### src/rtl/ps2_host_tx.sv
// Host-to-device PS/2 transmitter: inhibits the bus, issues a request-to-send,
// shifts out one byte with odd parity and stop bit on device clocks, then
// checks the device line-ack before returning to idle.
module ps2_host_tx #(
  parameter int unsigned INHIBIT_CYCLES = 5000,
  parameter int unsigned TIMEOUT_CYCLES = 750000
) (
  input  logic       clk,
  input  logic       rst,
  input  logic       ps2_clk_in,
  input  logic       ps2_data_in,
  input  logic [7:0] tx_byte,
  input  logic       tx_start,
  output logic       ps2_clk_oe,
  output logic       ps2_data_oe,
  output logic       busy,
  output logic       tx_done,
  output logic       tx_error
);

  localparam int unsigned INH_W = (INHIBIT_CYCLES > 1) ? $clog2(INHIBIT_CYCLES) : 1;
  localparam int unsigned TO_W  = $clog2(TIMEOUT_CYCLES + 1);
  localparam logic [INH_W-1:0] INH_LAST = INH_W'(INHIBIT_CYCLES - 1);
  localparam logic [TO_W-1:0]  TO_LIMIT = TO_W'(TIMEOUT_CYCLES);

  typedef enum logic [2:0] {
    IDLE,
    INHIBIT,
    REQ,
    SEND,
    ACK,
    WAIT_IDLE,
    DONE,
    FAIL
  } state_t;

  state_t           state;
  logic [9:0]       frame;
  logic [3:0]       bit_cnt;
  logic [INH_W-1:0] inh_cnt;
  logic [TO_W-1:0]  tout_cnt;

  logic clk_meta, clk_sync, clk_prev;
  logic data_meta, data_sync;
  logic clk_fall;
  logic timed_out;

  // Two-flop synchronizers for the raw bus lines plus a delayed copy of the
  // synced clock for falling-edge detection; idle bus level is high.
  always_ff @(posedge clk or negedge rst) begin
    if (!rst) begin
      clk_meta  <= 1'b1;
      clk_sync  <= 1'b1;
      clk_prev  <= 1'b1;
      data_meta <= 1'b1;
      data_sync <= 1'b1;
    end else begin
      clk_meta  <= ps2_clk_in;
      clk_sync  <= clk_meta;
      clk_prev  <= clk_sync;
      data_meta <= ps2_data_in;
      data_sync <= data_meta;
    end
  end

  // Falling-edge strobe and timeout condition for the device-clocked phases.
  always_comb begin
    clk_fall  = clk_prev & ~clk_sync;
    timed_out = ((state == SEND) || (state == ACK) || (state == WAIT_IDLE)) &&
                (tout_cnt == TO_LIMIT);
  end

  // Transmit sequencer with registered bus-drive and status outputs.
  always_ff @(posedge clk or negedge rst) begin
    if (!rst) begin
      state       <= IDLE;
      frame       <= '0;
      bit_cnt     <= '0;
      inh_cnt     <= '0;
      tout_cnt    <= '0;
      ps2_clk_oe  <= 1'b0;
      ps2_data_oe <= 1'b0;
      busy        <= 1'b0;
      tx_done     <= 1'b0;
      tx_error    <= 1'b0;
    end else begin
      tx_done  <= 1'b0;
      tx_error <= 1'b0;
      if (timed_out) begin
        state       <= FAIL;
        ps2_clk_oe  <= 1'b0;
        ps2_data_oe <= 1'b0;
        busy        <= 1'b0;
        tx_error    <= 1'b1;
      end else begin
        unique case (state)
          // DONE and FAIL already show busy low, so a start there is honoured
          // just as in IDLE rather than being silently dropped.
          IDLE, DONE, FAIL: begin
            ps2_clk_oe  <= 1'b0;
            ps2_data_oe <= 1'b0;
            state       <= IDLE;
            if (tx_start) begin
              frame      <= {1'b1, ~^tx_byte, tx_byte};
              inh_cnt    <= '0;
              bit_cnt    <= '0;
              ps2_clk_oe <= 1'b1;
              busy       <= 1'b1;
              state      <= INHIBIT;
            end
          end
          INHIBIT: begin
            if (inh_cnt == INH_LAST) begin
              ps2_data_oe <= 1'b1;
              state       <= REQ;
            end else begin
              inh_cnt <= inh_cnt + 1'b1;
            end
          end
          REQ: begin
            ps2_clk_oe <= 1'b0;
            tout_cnt   <= '0;
            bit_cnt    <= '0;
            state      <= SEND;
          end
          SEND: begin
            tout_cnt <= tout_cnt + 1'b1;
            if (clk_fall) begin
              ps2_data_oe <= ~frame[bit_cnt];
              if (bit_cnt == 4'd9) begin
                state <= ACK;
              end else begin
                bit_cnt <= bit_cnt + 1'b1;
              end
            end
          end
          ACK: begin
            tout_cnt <= tout_cnt + 1'b1;
            if (clk_fall) begin
              if (!data_sync) begin
                state <= WAIT_IDLE;
              end else begin
                state       <= FAIL;
                ps2_clk_oe  <= 1'b0;
                ps2_data_oe <= 1'b0;
                busy        <= 1'b0;
                tx_error    <= 1'b1;
              end
            end
          end
          WAIT_IDLE: begin
            tout_cnt <= tout_cnt + 1'b1;
            if (clk_sync && data_sync) begin
              state   <= DONE;
              busy    <= 1'b0;
              tx_done <= 1'b1;
            end
          end
          default: state <= IDLE;
        endcase
      end
    end
  end

endmodule
### config.mk
export PLATFORM = asap7
export DESIGN_NAME = ps2_host_tx
export DESIGN_NICKNAME = d
export VERILOG_FILES = /design/src/rtl/ps2_host_tx.sv
export SDC_FILE = /design/constraint.sdc
export NUM_CORES = 1
export LEC_CHECK = 0
export ABC_AREA = 0
export BUFFER_PORTS_ARGS = -buffer_cell BUFx2_ASAP7_75t_R
export CAP_MARGIN = 20
export CORE_ASPECT_RATIO = 1.4
export CORE_MARGIN = 1
export CORE_UTILIZATION = 40
export CORNER = TC
export DETAILED_ROUTE_END_ITERATION = 10
export GPL_TIMING_DRIVEN = 0
export SYNTH_ARGS = -nofsm -noshare
export SYNTH_HDL_FRONTEND = slang
export SYNTH_SLANG_ARGS = --single-unit
### constraint.sdc
# times in ps, capacitances in fF
create_clock -name clk -period 510 [get_ports clk]
set_input_delay 51 -clock clk [delete_from_list [all_inputs] [get_ports clk]]
set_output_delay 51 -clock clk [all_outputs]
set_load 2 [all_outputs]
==> impl_metrics.csv, run 1 <==
group,metric,value,unit
outcome,status,"finished, final reports clean",
setup_path,critPathMaxFanout,5,
worst_hold_path,hold_class,"input port to flip-flop",
clocking,cts_resized,0,
pwr,sw_frac_of_total,39.39,%
logic_synthesis,syn_inst,351,
layout,fin_nets,452,
detailed_routing,first_pass_iters,2,
global_route,grtUsageTotal,6.904,%
timing,setup_viol,0,
detailed_routing,wl_per_cell,1.745,um
clocking,cts.clk_slew.worst_paths,20,ps
clocking,clk_latency,62,ps
setup_path,cp-end-kind,"flip-flop",
detailed_routing,vias_per_cell,6.545,
clocking,cts_setup_buffers,0,
pwr,pwr-share-clk,19.4,%
place,place_congestion,0.5126,
setup_path,crit_family,"simple AND/OR/NAND/NOR gates",
floorplan,start_util,41.18,%
logic_synthesis,syn_area_per_cell,0.1429,um^2
logic_synthesis,ys_seq_elements,60,
layout,nFillCells,677,
clocking,numCtsBuffers,9,
logic_synthesis,synth_commonest_cells,"60 x DFFASRHQNx1, 36 x INVx1, 30 x OR3x1",
logic_synthesis,synthesis.area,50.14,um^2
timing,skew,4.355,ps
timing,setup_slack,160.9,ps
global_route,grt_pass1_vias,3382,
global_route,grt_max_degree,61,
clocking,root_buffer,"BUFx4",
floorplan,pin_count,18,
pwr,irDropWorstVdd,2.079,mV
timing,whs,6.212,ps
setup_path,critPathKind,"flip-flop to flip-flop",
timing,maxSlewHeadroom,13.80,%
place,pre_cts_ws,166.7,ps
floorplan,core_area,121.8,um^2
setup_path,crit_arrival,393,ps
clocking,cts_tree,"built",
logic_synthesis,yosysWarnings,1,
detailed_routing,drt_iter0_drc,125,
pwr,p_sw,0.0002271,W
timing,tightest_slew,275.8,ps
global_route,grt_overflow,0,
setup_path,crit_chain,"OR5x1, OR4x1, OR4x1, INVx1, AND5x1, AO21x2",
pwr,seq_power_share,31.5,%
clocking,cts_buffer_depth,2,
timing,fmax,2.864,GHz
pwr,p_leak,39.34,nW
logic_synthesis,synth_top_area_share,45.36,%
floorplan,die_y,15.25,um
layout,multi_input_area,24.39,um^2
setup_path,critPathLaunchType,"flip-flop",
timing,rsz0062_at_grt,"false",
logic_synthesis,yosysUniqueCellTypes,30,
floorplan,dieArea,174.8,um^2
logic_synthesis,ys_async_sr_fraction,100.0,%
detailed_routing,ant_nets,0,
logic_synthesis,synth_most_common_cell,"DFFASRHQNx1",
setup_path,cp_slowest_stage_delay,81,ps
timing,timing.final.hold_violations,0,
timing,post-route-min-period,349.1,ps
floorplan,num_rows,48,
timing,slew_violations,0,
logic_synthesis,synth_area_leaders,"DFFASRHQNx1 45%, OAI21x1 5.4%, OR3x1 5.2%",
pwr,power_frac_comb,49.1,%
layout,syn_to_final_growth,16.89,%
detailed_routing,wirelength,939,um
setup_path,worst_path_max_delay_cell,"DFFASRHQNx1",
detailed_routing,vias,3521,
detailed_routing,drcViolationCount,0,
setup_path,worstPathRequired,554,ps
pwr,pwr_density_cell,9836,nW/um^2
timing,min_period_over_period,68.46,%
setup_path,cpMostUsedCell,"OR4x1",
global_route,grt_first_pass_wirelength,1.557,mm
pwr,internal_power,0.0003494,W
place,port_buffers,16,
layout,drive_gt1_share,28.05,%
setup_path,critPathBufInv,1,
clocking,htreeDepth,3,
place,hpwl,685.6,um
layout,seq_area,22.74,um^2
logic_synthesis,synth.largest_area_cell,"DFFASRHQNx1",
clocking,clock-sinks,60,
job,maxCapViolCount,0,
logic_synthesis,ys_seq_area_share,45.36,%
floorplan,die_w,11.46,um
timing,tns,0,ps
logic_synthesis,synth-main-ff-cell,"DFFASRHQNx1",
layout,diodes,0,
-- kinds of logic after synthesis --
kind of cell           after synthesis  synth area share (%)
AO/OA/AOI/OAI                       91                 19.74
XOR/XNOR                            14                 4.478
flip-flops                          60                 45.36
AND/OR/NAND/NOR                    132                 24.43
other                                1               0.08723
buffers and inverters               53                 5.903
-- area by class of cell --
type,count,share of cell area (%)
Buffer,16,2.239
Clock buffer,14,3.035
Inverter,37,2.811
Multi-Input combinational cell,237,41.62
Sequential cell,60,38.81
Tap cell,96,4.776
Tie cell,60,4.478
Timing Repair Buffer,18,2.239
-- final timing paths --
path,cells past startpoint,end,startpoint,slack [ps]
min in group asynchronous,1,tout_cnt[14],rst,39
setup / recovery,6,inh_cnt[12],inh_cnt[2],161
setup reg to reg,6,inh_cnt[12],inh_cnt[2],161
hold / removal,2,clk_meta,ps2_clk_in,6
hold reg to reg,1,data_sync,data_meta,47
max in group asynchronous,1,data_meta,rst,363
-- power by group through the flow --
| stage | registers (W) | clock network, W | logic [W] |
|---|---|---|---|
| 2_1_floorplan | 0.000179 | 0 | 0.000248 |
| 3_3_place_gp | 0.000184 | 0 | 0.000281 |
| 3_5_place_dp | 0.000184 | 0 | 0.000283 |
| 4_1_cts | 0.000182 | 0.000114 | 0.000284 |
| 5_1_grt | 0.000184 | 0.000117 | 0.000298 |
| 6_report | 0.000182 | 0.000112 | 0.000283 |
-- metrics by stage --
| step | total power [W] | utilization [%] | area, um^2 | instances |
|---|---|---|---|---|
| after floorplan | 0.0004273 | - | 52.72 | 410 |
| after global placement | 0.0004651 | 46.55 | 56.69 | 522 |
| after detailed placement | 0.0004671 | 46.55 | 56.69 | 522 |
| after CTS | 0.0005791 | 48.13 | 58.61 | 538 |
| after global routing | 0.0005994 | 48.13 | 58.61 | 538 |
| final | 0.0005765 | 48.13 | 58.61 | 538 |
-- layout by cell type, fill, tap and decap left out --
| cell type | count |
|---|---|
| BUFx6f | 1 |
| OR4x1 | 11 |
| BUFx4 | 9 |
| INVx1 | 36 |
| NOR3x1 | 2 |
| BUFx10 | 3 |
| AO32x1 | 4 |
| OA21x2 | 10 |
| AO21x1 | 24 |
| AO21x2 | 2 |
| AOI21x1 | 5 |
| BUFx2 | 29 |
| TIEHIx1 | 60 |
| OR3x1 | 30 |
| OR5x1 | 3 |
| BUFx8 | 1 |
| BUFx3 | 5 |
| INVx3 | 1 |
| OA211x2 | 20 |
| AO22x1 | 1 |
| AND3x1 | 16 |
| AND2x2 | 17 |
| AND4x1 | 7 |
| DFFASRHQNx1 | 60 |
| AND5x1 | 7 |
| AO31x2 | 1 |
| OA22x2 | 1 |
| XNOR2x2 | 11 |
| OR2x2 | 10 |
| NAND2x1 | 15 |
| OAI21x1 | 23 |
| NOR2x1 | 14 |
| XOR2x2 | 3 |
-- per-layer routing --
metal / track usage, % / routed length (um) / up-vias / part of all wire (%)
M6: 0 / 0 / 0 / 0
M1: - / - / 1352 / -
M2: 13.76 / 338 / 2006 / 36
M7: 0 / 0 / - / 0
M3: 15.50 / 523 / 142 / 56
M4: 1.852 / 56 / 21 / 6.0
M5: 2.326 / 21 / 0 / 2.2
-- registers in the layout, indices dropped and copies added (netlist names), 3 cells and up --
name,flops
frame,10
bit_cnt,4
tout_cnt,20
inh_cnt,13
state,3
-- timing repair --
action / in CTS / in global routing
setup endpoints to repair: 0 / 0
hold endpoints to repair: 2 / 0
hold buffers: 2 / 0
-- worst register-to-register path, delay by kind of cell, from the launching register on --
family / cells / stage delay [ps]
compound gates: 1 / 18
buf+inv: 1 / 15
simple gates: 4 / 218
flops: 1 / 81
No activity file was read; power rests on OpenSTA's default activity.
==> run 2, diff against run 1 <==
clock period = 320 ps   (was 510 ps; I/O delays follow)
==> run 2 against run 1 <==
Sequential cell count unchanged. Via count increased by 3.6%. Clock power increased by 66%. Register-to-register slack got worse by 160 ps. Sequential power increased by 54%. Clock skew about the same. Sequential share of layout area decreased by 1.8 points. Critical path depth unchanged. Die area unchanged. Critical path type unchanged. Critical endpoint unchanged. Largest power group unchanged. Highest routed layer unchanged.
==> impl_metrics.csv, run 2 (synthesized netlist as in run 1, its figures left out) <==
group,metric,value,unit
timing,tightest_slew,270.4,ps
pwr,finalPower,0.0009805,W
global_route,grtUsageTotal,6.981,%
global_route,use_m2,13.66,%
timing,maxSlewHeadroom,15.51,%
timing,slew_violations,0,
detailed_routing,ant_nets,0,
layout,syn_to_final_growth,22.59,%
pwr,power_frac_comb,52.4,%
place,placed_area,56.69,um^2
floorplan,die_y,15.25,um
pwr,internal_power,0.0005997,W
global_route,grt_first_pass_wirelength,1.582,mm
floorplan,dieArea,174.8,um^2
timing,rsz0062_at_grt,"true",
floorplan,core_area,121.8,um^2
outcome,status,"finished, final reports clean",
detailed_routing,drcViolationCount,0,
setup_path,critPathLaunchType,"flip-flop",
worst_hold_path,hold_class,"input port to flip-flop",
layout,drive_gt1_share,33.19,%
pwr,p_leak,43.74,nW
pwr,pwr_density_cell,15950,nW/um^2
place,dp_cells,522,
setup_path,cp_slowest_stage_delay,72,ps
clocking,clk_latency,63,ps
clocking,cts.clk_slew.worst_paths,21,ps
detailed_routing,vias_per_cell,6.408,
pwr,seq_power_share,28.7,%
clocking,htreeDepth,3,
layout,largest_reg_flops,20,
setup_path,critPathKind,"flip-flop to flip-flop",
place,port_buffers,16,
pwr,p_sw,0.0003808,W
layout,fin_nets,481,
floorplan,num_rows,48,
place,place_congestion,0.5079,
clocking,numCtsBuffers,9,
global_route,use_m4,1.739,%
detailed_routing,dr_wl_m4,51,um
layout,nFillCells,669,
timing,timing.final.hold_violations,0,
timing,skew,4.334,ps
setup_path,crit_chain,"OR5x1, OR4x1, OR4x1, INVx1, AND5x1, AO21x2",
setup_path,cp-end-kind,"flip-flop",
layout,layout_common_cells,"60 x DFFASRHQNx1, 60 x TIEHIx1, 37 x BUFx2",
clocking,cts_tree,"built",
global_route,grt_max_degree,61,
timing,min_period_over_period,98.66,%
timing,fmax,3.167,GHz
floorplan,die_w,11.46,um
layout,max_flop_register,"tout_cnt",
global_route,grtUsagem3,16.12,%
detailed_routing,first_pass_iters,4,
timing,setup_viol,0,
timing,whs,2.549,ps
pwr,pwr-share-clk,18.9,%
setup_path,cpMostUsedCell,"OR4x1",
layout,final_area,61.47,um^2
setup_path,worst_path_max_delay_cell,"DFFASRHQNx1",
layout,largest_registers,"tout_cnt: 20 flops, inh_cnt: 13 flops, frame: 10 flops",
detailed_routing,wl_m3,553,um
global_route,grt_overflow,0,
pwr,irDropWorstVdd,4.090,mV
pwr,sw_frac_of_total,38.83,%
timing,post-route-min-period,315.7,ps
setup_path,worstPathRequired,364,ps
layout,diodes,0,
detailed_routing,drt_iter0_drc,68,
layout,post-route-util,50.48,%
detailed_routing,wirelength,969,um
clocking,root_buffer,"BUFx4",
clocking,cts_buffer_depth,2,
floorplan,start_util,41.18,%
setup_path,critPathBufInv,1,
floorplan,pin_count,18,
setup_path,crit_arrival,360,ps
setup_path,critPathMaxFanout,5,
global_route,grt_pass1_vias,3374,
detailed_routing,wl_m2,341,um
clocking,clock-sinks,60,
job,maxCapViolCount,0,
detailed_routing,wl_per_cell,1.703,um
place,hpwl,685.6,um
global_route,busiest_layer,"M3",
detailed_routing,vias,3646,
setup_path,crit_family,"simple AND/OR/NAND/NOR gates",
layout,finalNonFillerCells,569,
[run 2: changes by cell type in the layout (fill, tap and decap cells not counted)]
cell,previous run,this run
BUFx3,5,22
BUFx2,29,37
BUFx6f,1,4
BUFx4f,0,1
INVx1,36,35
INVx2,0,1
INVx3,1,2
INVx4,0,1
NAND2x1,15,14
NAND2x2,0,1
[run 2: routing by layer]
metal,vias up,share of wire [%]
M1,1412,-
M2,2058,35
M3,153,57
M4,23,5.3
M5,0,2.2
M6,0,0
M7,-,0
[run 2: final timing paths]
path	startpoint	slack, ps	end	cells after the start
hold reg to reg	clk_meta	47	clk_sync	1
setup / recovery	inh_cnt[4]	4	inh_cnt[12]	6
min in group asynchronous	rst	26	tout_cnt[7]	1
hold / removal	tx_byte[7]	3	frame[7]	3
setup reg to reg	inh_cnt[4]	4	inh_cnt[12]	6
max in group asynchronous	rst	189	data_meta	1
[run 2: layout make-up]
| class | count | area, um^2 | area share, % |
|---|---|---|---|
| Sequential cell | 60 | 22.74 | 37.00 |
| Inverter | 37 | 1.677 | 2.728 |
| Timing Repair Buffer | 47 | 3.762 | 6.120 |
| Tap cell | 96 | 2.799 | 4.554 |
| Clock buffer | 14 | 1.779 | 2.894 |
| Buffer | 16 | 1.487 | 2.419 |
| Multi-Input combinational cell | 237 | 24.45 | 39.78 |
| Tie cell | 60 | 2.624 | 4.269 |
| Clock inverter | 2 | 0.1458 | 0.2372 |
[run 2: worst register-to-register path, stage by stage (launching register included)]
cell         delay [ps]
DFFASRHQNx1          72
OR5x1                57
OR4x1                49
OR4x1                49
INVx1                15
AND5x1               37
AO21x2               18
[run 2: power groups by stage]
stage | clock network (W) | logic (W) | registers, W
3_5_place_dp | 0 | 0.000450 | 0.000294
3_3_place_gp | 0 | 0.000447 | 0.000294
6_report | 0.000186 | 0.000514 | 0.000281
5_1_grt | 0.000196 | 0.000537 | 0.000284
2_1_floorplan | 0 | 0.000395 | 0.000286
4_1_cts | 0.000189 | 0.000482 | 0.000281
[run 2: stage by stage]
step / TNS (ps) / setup WS (ps)
floorplan: 0 / 0.5090
global placement: -199.2 / -22.86
detailed placement: -222.1 / -23.82
CTS: 0 / 0.3175
global route: -2.046 / -1.882
finish: 0 / 4.286
[run 2: what timing repair did]
item / in CTS / in global routing
setup buffers: 9 / 11
pin swaps: 4 / 3
endpoints found under the setup margin: 19 / 10
hold buffers: 8 / 2
endpoints found under the hold margin: 6 / 2
resized for setup: 4 / 5
gates cloned: 0 / 1
